[src/rtl/edge_interval_monitor_if.sv]
// Bundle of the event inputs and measurement outputs of the edge interval monitor.
// The monitor takes the slave side; the driver and observer take the master side.
interface edge_interval_monitor_if #(
  parameter int COUNT_WIDTH = 8,
  parameter int VIOL_WIDTH  = 8
);
  logic                   enable;
  logic                   event1;
  logic                   event2;
  logic                   clear_stats;
  logic                   delay_valid;
  logic [COUNT_WIDTH-1:0] delay_value;
  logic                   min_violation;
  logic                   max_violation;
  logic                   overdue;
  logic [COUNT_WIDTH-1:0] worst_delay;
  logic [VIOL_WIDTH-1:0]  violation_count;

  modport slave (
    input  enable, event1, event2, clear_stats,
    output delay_valid, delay_value, min_violation,
    output max_violation, overdue, worst_delay,
    output violation_count
  );

  modport master (
    output enable, event1, event2, clear_stats,
    input  delay_valid, delay_value, min_violation,
    input  max_violation, overdue, worst_delay,
    input  violation_count
  );
endinterface

[src/rtl/edge_interval_monitor.sv]
// Measures cycles from an event1 rising edge to the next event2 rising edge,
// flags out-of-window results and keeps worst-case and violation statistics.
module edge_interval_monitor #(
  parameter int COUNT_WIDTH = 8,
  parameter int MIN_DELAY   = 4,
  parameter int MAX_DELAY   = 10,
  parameter int VIOL_WIDTH  = 8
) (
  input logic                   clk,
  input logic                   reset,
  edge_interval_monitor_if.slave bus
);

  typedef enum logic {
    S_IDLE,
    S_ARMED
  } state_e;

  localparam logic [COUNT_WIDTH-1:0] MIN_C = COUNT_WIDTH'(MIN_DELAY);
  localparam logic [COUNT_WIDTH-1:0] MAX_C = COUNT_WIDTH'(MAX_DELAY);
  localparam logic [COUNT_WIDTH-1:0] ONE_C = COUNT_WIDTH'(1);
  localparam logic [COUNT_WIDTH-1:0] SAT_C = '1;
  localparam logic [VIOL_WIDTH-1:0]  VSAT_C = '1;

  state_e                 state_q, state_d;
  logic [COUNT_WIDTH-1:0] cnt_q, cnt_d;
  logic                   e1_prev_q, e1_prev_d;
  logic                   e2_prev_q, e2_prev_d;
  logic                   hist_ok_q, hist_ok_d;
  logic                   valid_q, valid_d;
  logic [COUNT_WIDTH-1:0] value_q, value_d;
  logic                   minv_q, minv_d;
  logic                   maxv_q, maxv_d;
  logic                   overdue_q, overdue_d;
  logic [COUNT_WIDTH-1:0] worst_q, worst_d;
  logic [VIOL_WIDTH-1:0]  viol_q, viol_d;

  logic                   rise1;
  logic                   rise2;
  logic                   res_vld;
  logic [COUNT_WIDTH-1:0] res_val;
  logic [COUNT_WIDTH-1:0] cnt_inc;
  logic [COUNT_WIDTH-1:0] worst_base;
  logic [VIOL_WIDTH-1:0]  viol_base;

  // cnt_q holds the cycles elapsed since the start edge, so a stop edge
  // seen while cnt_q == n reports n directly.
  always_comb begin
    e1_prev_d = bus.event1;
    e2_prev_d = bus.event2;
    hist_ok_d = 1'b1;
    // The first cycle after reset only loads history, so a level that
    // was already high is not taken as an edge.
    rise1     = bus.event1 & ~e1_prev_q & hist_ok_q;
    rise2     = bus.event2 & ~e2_prev_q & hist_ok_q;
    state_d   = state_q;
    cnt_d     = cnt_q;
    res_vld   = 1'b0;
    res_val   = cnt_q;
    cnt_inc   = (cnt_q == SAT_C) ? cnt_q : cnt_q + ONE_C;
    if (!bus.enable) begin
      state_d = S_IDLE;
      cnt_d   = '0;
    end else begin
      unique case (state_q)
        S_IDLE: begin
          if (rise1 && rise2) begin
            res_vld = 1'b1;
            res_val = '0;
          end else if (rise1) begin
            state_d = S_ARMED;
            cnt_d   = ONE_C;
          end
        end
        S_ARMED: begin
          cnt_d = cnt_inc;
          if (rise2) begin
            res_vld = 1'b1;
            res_val = cnt_q;
            if (rise1) begin
              cnt_d = ONE_C;
            end else begin
              state_d = S_IDLE;
              cnt_d   = '0;
            end
          end else if (rise1) begin
            cnt_d = ONE_C;
          end
        end
      endcase
    end
  end

  always_comb begin
    overdue_d  = bus.enable && (state_q == S_ARMED)
                 && !rise1 && (cnt_q >= MAX_C);
    valid_d    = res_vld;
    value_d    = res_vld ? res_val : value_q;
    minv_d     = res_vld && (res_val < MIN_C);
    maxv_d     = res_vld && (res_val > MAX_C);
    // A clear takes effect before the same-cycle result is accumulated.
    worst_base = bus.clear_stats ? '0 : worst_q;
    viol_base  = bus.clear_stats ? '0 : viol_q;
    worst_d    = (res_vld && (res_val > worst_base)) ? res_val : worst_base;
    viol_d     = viol_base;
    if ((minv_d || maxv_d) && (viol_base != VSAT_C)) begin
      viol_d = viol_base + 1'b1;
    end
  end

  always_ff @(posedge clk) begin
    if (reset) begin
      state_q   <= S_IDLE;
      cnt_q     <= '0;
      e1_prev_q <= 1'b0;
      e2_prev_q <= 1'b0;
      hist_ok_q <= 1'b0;
      valid_q   <= 1'b0;
      value_q   <= '0;
      minv_q    <= 1'b0;
      maxv_q    <= 1'b0;
      overdue_q <= 1'b0;
      worst_q   <= '0;
      viol_q    <= '0;
    end else begin
      state_q   <= state_d;
      cnt_q     <= cnt_d;
      e1_prev_q <= e1_prev_d;
      e2_prev_q <= e2_prev_d;
      hist_ok_q <= hist_ok_d;
      valid_q   <= valid_d;
      value_q   <= value_d;
      minv_q    <= minv_d;
      maxv_q    <= maxv_d;
      overdue_q <= overdue_d;
      worst_q   <= worst_d;
      viol_q    <= viol_d;
    end
  end

  assign bus.delay_valid     = valid_q;
  assign bus.delay_value     = value_q;
  assign bus.min_violation   = minv_q;
  assign bus.max_violation   = maxv_q;
  assign bus.overdue         = overdue_q;
  assign bus.worst_delay     = worst_q;
  assign bus.violation_count = viol_q;

endmodule

[src/flat_wrapper.sv]
// flat-port wrapper written by rule: the top's interface ports become plain ports
module edge_interval_monitor_flat 
#(
  parameter int COUNT_WIDTH = 8,
  parameter int MIN_DELAY   = 4,
  parameter int MAX_DELAY   = 10,
  parameter int VIOL_WIDTH  = 8
)
  (clk, reset, bus_enable, bus_event1, bus_event2, bus_clear_stats, bus_delay_valid, bus_delay_value, bus_min_violation, bus_max_violation, bus_overdue, bus_worst_delay, bus_violation_count);
  edge_interval_monitor_if #(.COUNT_WIDTH(COUNT_WIDTH), .VIOL_WIDTH(VIOL_WIDTH)) bus_i ();
  input logic clk;
  input logic reset;
  input wire logic [$bits(bus_i.enable)-1:0] bus_enable;
  input wire logic [$bits(bus_i.event1)-1:0] bus_event1;
  input wire logic [$bits(bus_i.event2)-1:0] bus_event2;
  input wire logic [$bits(bus_i.clear_stats)-1:0] bus_clear_stats;
  output wire logic [$bits(bus_i.delay_valid)-1:0] bus_delay_valid;
  output wire logic [$bits(bus_i.delay_value)-1:0] bus_delay_value;
  output wire logic [$bits(bus_i.min_violation)-1:0] bus_min_violation;
  output wire logic [$bits(bus_i.max_violation)-1:0] bus_max_violation;
  output wire logic [$bits(bus_i.overdue)-1:0] bus_overdue;
  output wire logic [$bits(bus_i.worst_delay)-1:0] bus_worst_delay;
  output wire logic [$bits(bus_i.violation_count)-1:0] bus_violation_count;
  assign bus_i.enable = bus_enable;
  assign bus_i.event1 = bus_event1;
  assign bus_i.event2 = bus_event2;
  assign bus_i.clear_stats = bus_clear_stats;
  assign bus_delay_valid = bus_i.delay_valid;
  assign bus_delay_value = bus_i.delay_value;
  assign bus_min_violation = bus_i.min_violation;
  assign bus_max_violation = bus_i.max_violation;
  assign bus_overdue = bus_i.overdue;
  assign bus_worst_delay = bus_i.worst_delay;
  assign bus_violation_count = bus_i.violation_count;
  edge_interval_monitor #(.COUNT_WIDTH(COUNT_WIDTH), .MIN_DELAY(MIN_DELAY), .MAX_DELAY(MAX_DELAY), .VIOL_WIDTH(VIOL_WIDTH)) u_core (.clk(clk), .reset(reset), .bus(bus_i));
endmodule
[config.mk]
export PLATFORM = asap7
export DESIGN_NAME = edge_interval_monitor_flat
export DESIGN_NICKNAME = d
export VERILOG_FILES = /design/src/rtl/edge_interval_monitor_if.sv /design/src/rtl/edge_interval_monitor.sv /design/src/flat_wrapper.sv
export SDC_FILE = /design/constraint.sdc
export NUM_CORES = 1
export LEC_CHECK = 0
export BUFFER_PORTS_ARGS = -buffer_cell BUFx4_ASAP7_75t_R
export CAP_MARGIN = 5
export CELL_PAD_IN_SITES_DETAIL_PLACEMENT = 1
export CELL_PAD_IN_SITES_GLOBAL_PLACEMENT = 1
export CORE_UTILIZATION = 46
export CORNER = WC
export CTS_CLUSTER_SIZE = 24
export DETAILED_ROUTE_END_ITERATION = 10
export MAX_ROUTING_LAYER = M5
export PLACE_DENSITY = 0.91
export RECOVER_POWER = 25
export SYNTH_ARGS = -nofsm -noshare
export SYNTH_HDL_FRONTEND = slang
export SYNTH_SLANG_ARGS = --single-unit
[constraint.sdc]
# times in ps, capacitances in fF
create_clock -name clk -period 530 [get_ports clk]
set_input_delay 26.5 -clock clk [delete_from_list [all_inputs] [get_ports clk]]
set_output_delay 26.5 -clock clk [all_outputs]
set_load 2 [all_outputs]
==> results.md, run 1 <==
- Crit-path slowest cell: DFFHQNx1
- Htree depth: 2
- Ys Warns: 1
- Drt pass-1 iters: 4
- CTS tree: built
- First-pass GRT wire length: 1150 µm
- Placed inst area: 39.6 µm²
- Worst setup EP type: flop
- Leading cell types by count after synthesis: 44 x INVx1, 40 x DFFHQNx1, 19 x AND2x2, 19 x NOR2x1, 16 x AO21x1
- Buf+Inv Stages, Crit Path: 1
- PD cells: approximately 2900 nW/µm²
- Vias in the first global route: 2535
- Largest area contributor in the netlist: DFFHQNx1
- Sw power: ~0.030 mW
- Final setup violation count: 0
- CORE AREA: 76.0 µm²
- Max VDD drop: 943 µV
- Final Hold Fails: 0
- Clk root buf: BUFx2
- Inserted Diodes: 0
- Worst r2r path cells: 8
- Die W: 10.8 µm
- CP startpoint kind: flop
- Starting Density: between 40% and 50%
- Actual slew at the worst max-slew pin: around 220 ps
- Congestion Overflow GR: 0
- Most frequent CP cell: AO31x2
- Fin area: 40.7 µm²
- I/O Pins: 34
- Post-synth top flop: DFFHQNx1
- Max-Cap Viols: 0
- ANT nets after route: 0
- Slew Viols, Final: 0
- Die ar.: 117 µm²
- Syn Inst Count: around 280
- CP max FO: 9
- Reg power frac: between 50% and 60%
- Setup TNS Final: 0 ps
- Post-synth top area share: 32.5%
- Tmin final: 519 ps
- Critical path cell sequence: AND4x2 > BUFx3 > AO31x2 > AO22x1 > OR4x1 > OA31x2 > AND5x1 > AO31x2
- Hold Slack: 6.82 ps
- Inserted Clock Buffers: 5
- Pre-CTS setup slack: -0.347 ps
- Share of layout cells above drive strength 1: a little over two fifths
- Total Routed Length: 679 µm
- Skew final: between 8 and 9 ps
- Worst setup margin: 11.5 ps
- Status: finished clean
- Data required time of the worst path: 588 ps
- GPL Wtd Cong: around 0.62
- Syn nets: slightly below 300
- Mapped Avg Cell Area: about 0.13 µm²
- TritonCTS Sinks: 40
- Distinct cells, synth: 44
- Nets: 323
- Lkg Pwr: between 600 and 700 nW
- Placed Cells: 369
- Worst skew pair latency: 80 ps
- Synth area leaders: DFFHQNx1 32%, INVx1 5.4%, AND2x2 4.6%
- Routed WL per cell: 1.78 µm
- Async S/R FF share, synth: 0%
- Vias per inst: roughly 6.6
- Synthesized area: 35.9 µm²
- Arr. time, crit path: between 500 and 600 ps
- Clk buf depth: 2
- Crit path largest cell delay: 91 ps
- Sw Ratio: roughly a quarter
- Crit path kind: flop to flop
- Total GRT Usage: 9.47%
- P&R area growth vs syn: 13.3%
- Final Non-Filler Cells: 382
- First-iteration detailed-routing DRC count: 45
- Most frequent cell after synthesis: INVx1
- CP top delay family: compound AO/OA/AOI/OAI gates
- Via Count: 2531
- Logic gate share of total power: 10.2%
- Hold Path Class: input port to flop
- Synthesized flop and latch total: 40
- Pwr Total: 0.120 mW
- Layout Utilization: 53.5%
- DRC violations left: 0
- Largest net degree at the start of global routing: 22
- WHS Path Cells: 3
- Max Clk Rate: 1930 MHz
- Final Cycle Share: 97.8%
- Clock power frac: 30.5%
- Rel. slew slack: 29.9%
- Critical path depth in cells: 8
- HPWL after DPL: around 550 µm
- Register area share after synthesis: between 30% and 40%
- PortBufs: 33
- Clk slew on worst S/H paths: 57 ps
- Die Ht: 10.8 µm
- Internal power: slightly below 0.09 mW
- Row Count: 32
- Final-layout fill cell count: 541
## layer usage
layer | share of wire (%) | wire [µm] | track usage [%] | up-vias
M3 | 52 | 352 | 15.5 | 111
M4 | 5.3 | 36 | 1.47 | 29
M2 | 39 | 268 | 16.0 | 1374
M7 | 0 | 0 | - | -
M6 | 0 | 0 | - | 0
M1 | - | - | - | 1017
M5 | 3.1 | 21 | 2.26 | 0
## flip-flops by register name, indices dropped and copies added, names as in the netlist
signal,count
u_core.bus.min_violation,1
u_core.e2_prev_q,1
u_core.hist_ok_q,1
u_core.bus.worst_delay,8
u_core.bus.violation_count,8
u_core.cnt_q,8
u_core.e1_prev_q,1
u_core.bus.delay_valid,1
u_core.bus.max_violation,1
u_core.bus.overdue,1
u_core.state_q,1
u_core.bus.delay_value,8
## final cells by class
cell class | instances | area [µm²] | share of cell area, %
Tap cell | 64 | 1.87 | 4.59
Clock buffer | 7 | 0.598 | 1.47
Sequential cell | 40 | 11.7 | 28.7
Timing Repair Buffer | 53 | 4.84 | 11.9
Clock inverter | 1 | 0.0729 | 0.179
Inverter | 44 | 1.94 | 4.77
Multi-Input combinational cell | 173 | 19.7 | 48.4
## logic make-up after synthesis
family	Yosys count	synth area share [%]
simple gates	96	26.6
compound gates	70	25.0
buf+inv	71	12.7
flops	40	32.5
xor+xnor	7	3.25
## power groups by stage
stage                     logic, mW  clock network, mW  registers [mW]
final                        0.0122             0.0366          0.0710
after global routing         0.0127             0.0391          0.0711
after CTS                    0.0120             0.0372          0.0710
after detailed placement     0.0117                  0          0.0741
after global placement       0.0115                  0          0.0741
after floorplan              0.0100                  0          0.0741
## worst reg2reg max path, stage delays in order (launching register included)
cell	delay, ps
DFFHQNx1	91
AND4x2	73
BUFx3	39
AO31x2	41
AO22x1	48
OR4x1	34
OA31x2	63
AND5x1	69
AO31x2	38
## placed cells by master, fill, tap and decap left out, types with 3 or more instances in the layout
cell type,Yosys,final
XNOR2x2,4,4
OR2x2,6,6
OAI22x1,3,3
DFFHQNx1,40,40
AO31x2,7,7
AND3x1,5,5
AO21x1,16,16
OA211x2,12,12
OA21x2,8,8
OAI21x1,5,5
XNOR2x1,3,3
OR5x1,3,3
NOR2x1,19,19
OR4x1,6,6
OR3x1,6,6
BUFx2,14,24
NAND2x1,12,12
AND5x1,6,6
AND4x1,5,4
INVx1,44,43
AND2x2,19,19
BUFx4,0,33
AO21x2,5,5
## worst paths after layout
| path | start | slack (ps) | to |
|---|---|---|---|
| worst min register to register | u_core.bus.violation_count[4]$_SDFF_PP0_ | 113 | u_core.bus.violation_count[4]$_SDFF_PP0_ |
| worst min-delay path | bus_event1 | 7 | u_core.e1_prev_q$_SDFF_PP0_ |
| worst max register to register | u_core.state_q$_SDFF_PP0_ | 11 | u_core.bus.worst_delay[4]$_SDFF_PP0_ |
| worst max-delay path | u_core.state_q$_SDFF_PP0_ | 11 | u_core.bus.worst_delay[4]$_SDFF_PP0_ |
## timing repair
item,in CTS,in global routing
pin swaps,0,1
hold buffers,3,0
gates resized for setup,1,1
hold endpoints to repair,5,0
endpoints found under the setup margin,7,7
setup buffers,0,2
(Power assumes the default switching activity.)
==> inputs of run 2 (changes only) <==
--- a/config.mk
+++ b/config.mk
@@ -5,6 +5,7 @@
 export SDC_FILE = /design/constraint.sdc
 export NUM_CORES = 1
 export LEC_CHECK = 0
+export ABC_AREA = 1
 export BUFFER_PORTS_ARGS = -buffer_cell BUFx4_ASAP7_75t_R
 export CAP_MARGIN = 5
 export CELL_PAD_IN_SITES_DETAIL_PLACEMENT = 1
@@ -13,8 +14,7 @@
 export CORNER = WC
 export CTS_CLUSTER_SIZE = 24
 export DETAILED_ROUTE_END_ITERATION = 10
-export MAX_ROUTING_LAYER = M5
-export PLACE_DENSITY = 0.91
+export PLACE_DENSITY = 0.92
 export RECOVER_POWER = 25
 export SYNTH_ARGS = -nofsm -noshare
 export SYNTH_HDL_FRONTEND = slang
==> results.md, run 2 <==
- Vias per inst: 6.33 (-4.5%)
- Max Clk Rate: 1880 MHz (-2.5%)
- ANT nets after route: 0 (unchanged)
- Via Count: 3012 (+19%)
- RR Startpoint: u_core.e1_prev_q$_SDFF_PP0_
- Tmin final: 532 ps (+13.3 ps)
- Worst setup margin: -1.84 ps (-13.3 ps)
- Synthesized area: 40.1 µm² (+12%)
- I/O Pins: 34 (unchanged)
- WHS Path Cells: 3 (unchanged)
- Post-synth top area share: 29.1% (-3.4 points)
- CP max FO: 8 (-1)
- Largest net degree at the start of global routing: 20 (-9.1%)
- Setup TNS Final: -6.26 ps (-6.26 ps)
- R2R setup slack: -2 ps (-13 ps)
- Final-layout fill cell count: 649 (+20%)
- Rel. slew slack: 61.3% (+31 points)
- Hold endpoint: u_core.e1_prev_q$_SDFF_PP0_
- CP startpoint kind: flop
- Die Ht: 11.3 µm (+4.6%)
- Commonest non-fill, non-tap cells in the layout: 63 x INVx1, 42 x NOR2x1, 40 x DFFHQNx1
- CORE AREA: 85.3 µm² (+12%)
- CTS tree: built
- Routed WL per cell: 1.92 µm (+7.9%)
- Actual slew at the worst max-slew pin: 124 ps (-100 ps)
- Htree depth: 2 (unchanged)
- Crit path largest cell delay: 109 ps (+18 ps)
- FF/Latch Area: 11.7 µm² (unchanged)
- RR Endpoint: u_core.bus.worst_delay[0]$_SDFF_PP0_
- Largest area contributor in the netlist: DFFHQNx1
- Most used routing layer: M3
- Ys Warns: 1 (unchanged)
- Crit path kind: flop to flop
- Worst r2r path cells: 12 (+4)
- Share of layout cells above drive strength 1: 32.8% (-9.6 points)
- DRC violations left: 0 (unchanged)
- CP top delay family: simple AND/OR/NAND/NOR gates
- Syn nets: 345 (+19%)
- First-pass GRT wire length: 1340 µm (+17%)
- Leading cell types by count after synthesis: 63 x INVx1, 42 x NOR2x1, 40 x DFFHQNx1
- Post-synth top flop: DFFHQNx1
- PD cells: 2560 nW/µm² (-13%)
- Lkg Pwr: 772 nW (+26%)
- Min-Delay Startpoint: bus_event1
- Synth area leaders: DFFHQNx1 29%, AOI21x1 9.9%, NOR2x1 9.2%
- First-iteration detailed-routing DRC count: 39 (-13%)
- Total GRT Usage: 8.32% (-1.1 points)
- Nets: 413 (+28%)
- Drt pass-1 iters: 2 (-2)
- Worst setup EP type: flop
- Worst skew pair latency: 86 ps (+5 ps)
- Max VDD drop: 850 µV (-9.9%)
- Final Cycle Share: 100% (+2.5 points)
- Async S/R FF share, synth: 0% (unchanged)
- Crit-path slowest cell: DFFHQNx1
- M3 WL: 489 µm (+39%)
- Critical path cell sequence: NAND2x2 > NOR3x2 > AOI21x1 > BUFx3 > NAND2x1 > NAND2x1 > NOR2x1 > NAND2x2 > OAI21x1 > BUFx5 > NAND3x1 > AOI21x1
- Buf+Inv Stages, Crit Path: 2 (+1)
- Grt M3 use: 18.2% (+2.7 points)
- Status: finished, violations left
- Skew final: 9.86 ps (+1.14 ps)
- Clk root buf: BUFx2
- M4 wire length: 62 µm (+72%)
- Failing checks: setup timing
- Synthesized flop and latch total: 40 (unchanged)
- Register area share after synthesis: 29.1% (-3.4 points)
- Total Routed Length: 913 µm (+34%)
- Die ar.: 128 µm² (+9.4%)
- Distinct cells, synth: 33 (-25%)
- Mapped Avg Cell Area: 0.118 µm² (-6.5%)
- Congestion Overflow GR: 0 (unchanged)
- Vias in the first global route: 2912 (+15%)
- Pwr Total: 0.124 mW (+3.1%)
- Data required time of the worst path: 611 ps (+23 ps)
- Final setup violation count: 5 (+5)
- Footprint of the multi-input gates: 24.0 µm² (+22%)
- Most frequent cell after synthesis: INVx1
- Clk slew on worst S/H paths: 62 ps (+5 ps)
- P&R area growth vs syn: 20.6%
- Inserted Clock Buffers: 5 (unchanged)
- HPWL after DPL: 609 µm (+11%)
- Clk buf depth: 2 (unchanged)
- M4 track demand over resource: 2.47% (+1.0 points)
- Die W: 11.3 µm (+4.6%)
- TritonCTS Sinks: 40 (unchanged)
- M2 WL: 326 µm (+22%)
- Syn Inst Count: 339 (+19%)
- Slew Viols, Final: 0 (unchanged)
- Max-Cap Viols: 0 (unchanged)
- Hold Path Class: input port to flop
- Row Count: 34 (+6.3%)
- Commonest non-fill, non-tap cell in the layout: INVx1
- PortBufs: 33 (unchanged)
- M2 usage: 17.1% (+1.1 points)
- Starting Density: 47.0% (-0.23 points)
- GPL Wtd Cong: 0.536 (-14%)
- Arr. time, crit path: 613 ps (+36 ps)
- Inserted Diodes: 0 (unchanged)
- Final Hold Fails: 0 (unchanged)
[run 2: worst max-delay path by stage]
stage	start	endpoint	slack, ps	cells after the start
floorplan	u_core.e1_prev_q$_SDFF_PP0_	u_core.bus.worst_delay[0]$_SDFF_PP0_	31	10
global placement	u_core.e1_prev_q$_SDFF_PP0_	u_core.bus.worst_delay[3]$_SDFF_PP0_	7	10
detailed placement	u_core.e1_prev_q$_SDFF_PP0_	u_core.bus.worst_delay[3]$_SDFF_PP0_	-7	10
CTS	u_core.e1_prev_q$_SDFF_PP0_	u_core.bus.worst_delay[2]$_SDFF_PP0_	0.6	9
global route	u_core.e1_prev_q$_SDFF_PP0_	u_core.bus.worst_delay[5]$_SDFF_PP0_	-13	12
finish	u_core.e1_prev_q$_SDFF_PP0_	u_core.bus.worst_delay[0]$_SDFF_PP0_	-2	12
[run 2: logic make-up after synthesis]
group	after synthesis	synth area share [%]
buffers and inverters	76	10.9
AOI/OAI and AO/OA	87	24.6
and+or+nand+nor	128	32.1
xor gates and xnor gates	8	3.20
DFF	40	29.1
[run 2: what timing repair did]
action	4_1_cts	5_1_grt
pin swaps	3	10
hold endpoints to repair	18	1
endpoints found under the setup margin	8	16
resized for setup	0	3
hold buffers	3	1
setup buffers	9	11
[run 2: metal layers]
layer,vias up,part of all wire (%)
M6,0,0
M7,-,0
M3,120,54
M5,0,3.8
M1,1204,-
M4,33,6.8
M2,1655,36
[run 2: tightest hold or removal path, cell delays in order]
cell	delay, ps
BUFx2	23
BUFx4	42
AND2x2	34
[run 2: per-stage QoR]
stage | setup slack [ps] | util [%] | instance area (µm²) | instances | hold slack, ps
2_1_floorplan | 30.5 | - | 40.1 | 339 | 37.5
3_3_place_gp | 6.67 | 53.2 | 45.3 | 444 | 78.9
3_5_place_dp | -6.80 | 53.2 | 45.3 | 444 | 80.4
4_1_cts | 0.584 | 55.2 | 47.1 | 464 | 5.47
5_1_grt | -13.4 | 56.6 | 48.3 | 476 | 2.81
6_report | -1.84 | 56.6 | 48.3 | 476 | 8.52
[run 2: area by class of cell]
cell class                 count  share of cell area (%)
inverter                      66                    6.37
tap                           68                    4.11
sequential                    40                    24.2
clock buffer                   7                    1.33
clock inverter                 1                   0.151
timing repair buffer          71                    14.2
multi-input combinational    223                    49.7
[run 2: power by group]
group | internal, mW | switching [mW] | leakage [nW]
Sequential | 0.0706 | 0.000501 | 102
Clock | 0.0158 | 0.0244 | 11.0
Combinational | 0.00434 | 0.00713 | 659
Total | 0.0907 | 0.0320 | 772
==> inputs of run 3 (changes only) <==
==> constraint.sdc (replaced) <==
# times in ps, capacitances in fF
create_clock -name clk -period 530 [get_ports clk]
set_input_delay 132.5 -clock clk [delete_from_list [all_inputs] [get_ports clk]]
set_output_delay 132.5 -clock clk [all_outputs]
set_load 2 [all_outputs]
==> results.md, run 3 (synthesis results as in run 2) <==
- PortBufs: 33 (unchanged)
- RR Endpoint: u_core.bus.worst_delay[2]$_SDFF_PP0_
- Vias per inst: 6.16 (-2.6%)
- Congestion Overflow GR: 0 (unchanged)
- Commonest non-fill, non-tap cells in the layout: 63 x INVx1, 44 x BUFx2, 42 x NOR2x1
- First-pass GRT wire length: 1440 µm (+7.1%)
- Min-Delay Startpoint: reset
- Buf+Inv Stages, Crit Path: 2 (unchanged)
- Die Ht: 11.3 µm (unchanged)
- Max-Cap Viols: 0 (unchanged)
- Skew final: 10.9 ps (+0.998 ps)
- First-iteration detailed-routing DRC count: 36 (-7.7%)
- Lkg Pwr: 805 nW (+4.3%)
- Final Cycle Share: 95.9% (-4.5 points)
- Data required time of the worst path: 585 ps (-25 ps)
- Actual slew at the worst max-slew pin: 126 ps (+2.08 ps)
- CORE AREA: 85.3 µm² (unchanged)
- Commonest non-fill, non-tap cell in the layout: INVx1
- M4 track demand over resource: 2.06% (-0.42 points)
- M2 usage: 18.7% (+1.7 points)
- FF/Latch Area: 11.7 µm² (unchanged)
- RR Startpoint: u_core.e1_prev_q$_SDFF_PP0_
- Hold Path Class: input port to flop
- RSZ-0062 raised after global routing: no
- CTS tree: built
- Total Routed Length: 870 µm (-4.7%)
- WHS Path Cells: 2 (-1)
- I/O Pins: 34 (unchanged)
- P&R area growth vs syn: 24.4%
- R2R setup slack: 22 ps (+24 ps)
- Final Hold Fails: 0 (unchanged)
- Status: finished clean
- Arr. time, crit path: 564 ps (-49 ps)
- Final setup violation count: 0 (-5)
- Nets: 430 (+4.1%)
- Crit-path slowest cell: DFFHQNx1
- Die W: 11.3 µm (unchanged)
- DRC violations left: 0 (unchanged)
- Share of layout cells above drive strength 1: 35.4% (+2.5 points)
- Clk buf depth: 2 (unchanged)
- Drt pass-1 iters: 3 (+1)
- Rel. slew slack: 60.7% (-0.65 points)
- Hold endpoint: u_core.bus.violation_count[7]$_SDFF_PP0_
- Worst setup margin: 21.9 ps (+23.8 ps)
- TritonCTS Sinks: 40 (unchanged)
- Max Clk Rate: 1970 MHz (+4.7%)
- Tmin final: 508 ps (-23.8 ps)
- Crit path largest cell delay: 107 ps (-2 ps)
- Footprint of the multi-input gates: 24.0 µm² (unchanged)
- Total GRT Usage: 8.77% (+0.45 points)
- Fin area: 49.8 µm² (+3.1%)
- Largest net degree at the start of global routing: 20 (unchanged)
- Clk root buf: BUFx2
- Starting Density: 47.0% (unchanged)
- Final Non-Filler Cells: 492 (+3.4%)
- Final-layout fill cell count: 666 (+2.6%)
- Most used routing layer: M3
- Worst setup EP type: flop
- Placed inst area: 48.6 µm² (+7.3%)
- PD cells: 2750 nW/µm² (+7.5%)
- Max VDD drop: 1100 µV (+30%)
- Via Count: 3031 (+0.63%)
- Row Count: 34 (unchanged)
- Grt M3 use: 19.0% (+0.81 points)
- Clk slew on worst S/H paths: 60 ps (-2 ps)
- Routed WL per cell: 1.77 µm (-7.8%)
- Pre-CTS setup slack: -31.2 ps (-24.4 ps)
- CP max FO: 8 (unchanged)
- Critical path cell sequence: NAND2x2 > NOR3x2 > AOI21x1 > BUFx6f > NOR2x1 > NOR2x1 > AND2x4 > NAND2x2 > OAI21x1 > BUFx6f > NAND3x1 > AOI21x1
- HPWL after DPL: 694 µm (+14%)
- Worst r2r path cells: 12 (unchanged)
- Worst skew pair latency: 83 ps (-3 ps)
- Inserted Diodes: 0 (unchanged)
- Die ar.: 128 µm² (unchanged)
- ANT nets after route: 0 (unchanged)
- Crit path kind: flop to flop
- Vias in the first global route: 3073 (+5.5%)
- Slew Viols, Final: 0 (unchanged)
- Cts hold-fix bufs: 0 (-3)
- GPL Wtd Cong: 0.555 (+3.6%)
- Pwr Total: 0.137 mW (+11%)
- Htree depth: 2 (unchanged)
- Inserted Clock Buffers: 5 (unchanged)
- CP top delay family: simple AND/OR/NAND/NOR gates
- CP startpoint kind: flop
- Placed Cells: 483 (+8.8%)
## run 3: what timing repair did
action	in CTS	in global routing
gates resized for setup	0	1
endpoints found under the setup margin	0	8
endpoints found under the hold margin	0	0
setup buffers	0	2
## run 3: area by class of cell
class                      count  area share, %
timing repair buffer          88           16.2
clock buffer                   7           2.02
multi-input combinational    223           48.2
tap                           68           3.98
sequential                    40           23.4
inverter                      66           6.15
## run 3: power by group
part / total (mW) / internal (mW) / switching [mW]
Clock: 0.0523 / 0.0286 / 0.0237
Combinational: 0.0135 / 0.00540 / 0.00739
Sequential: 0.0712 / 0.0706 / 0.000534
## run 3: through the flow
stage,util (%),setup TNS [ps],hold WS [ps]
floorplan,-,0,102
global placement,57.0,-226,112
detailed placement,57.0,-354,111
CTS,58.2,0,97.0
global route,58.4,0,96.2
finish,58.4,0,98.4
## run 3: how the worst max path moves through the flow
stage	from	endpoint	slack, ps	cells past startpoint
floorplan	bus_clear_stats	u_core.bus.worst_delay[3]$_SDFF_PP0_	3	11
global placement	bus_event1	u_core.bus.worst_delay[3]$_SDFF_PP0_	-18	13
detailed placement	bus_event1	u_core.bus.worst_delay[2]$_SDFF_PP0_	-31	13
CTS	u_core.e1_prev_q$_SDFF_PP0_	u_core.bus.worst_delay[3]$_SDFF_PP0_	16	13
global route	u_core.e1_prev_q$_SDFF_PP0_	u_core.bus.worst_delay[7]$_SDFF_PP0_	1	13
finish	u_core.e1_prev_q$_SDFF_PP0_	u_core.bus.worst_delay[2]$_SDFF_PP0_	22	12
## run 3: routing by layer
metal	up-vias	wire (µm)
M1	1236	-
M2	1645	328
M4	29	46
M5	0	31
M7	-	0
M3	121	463
M6	0	0
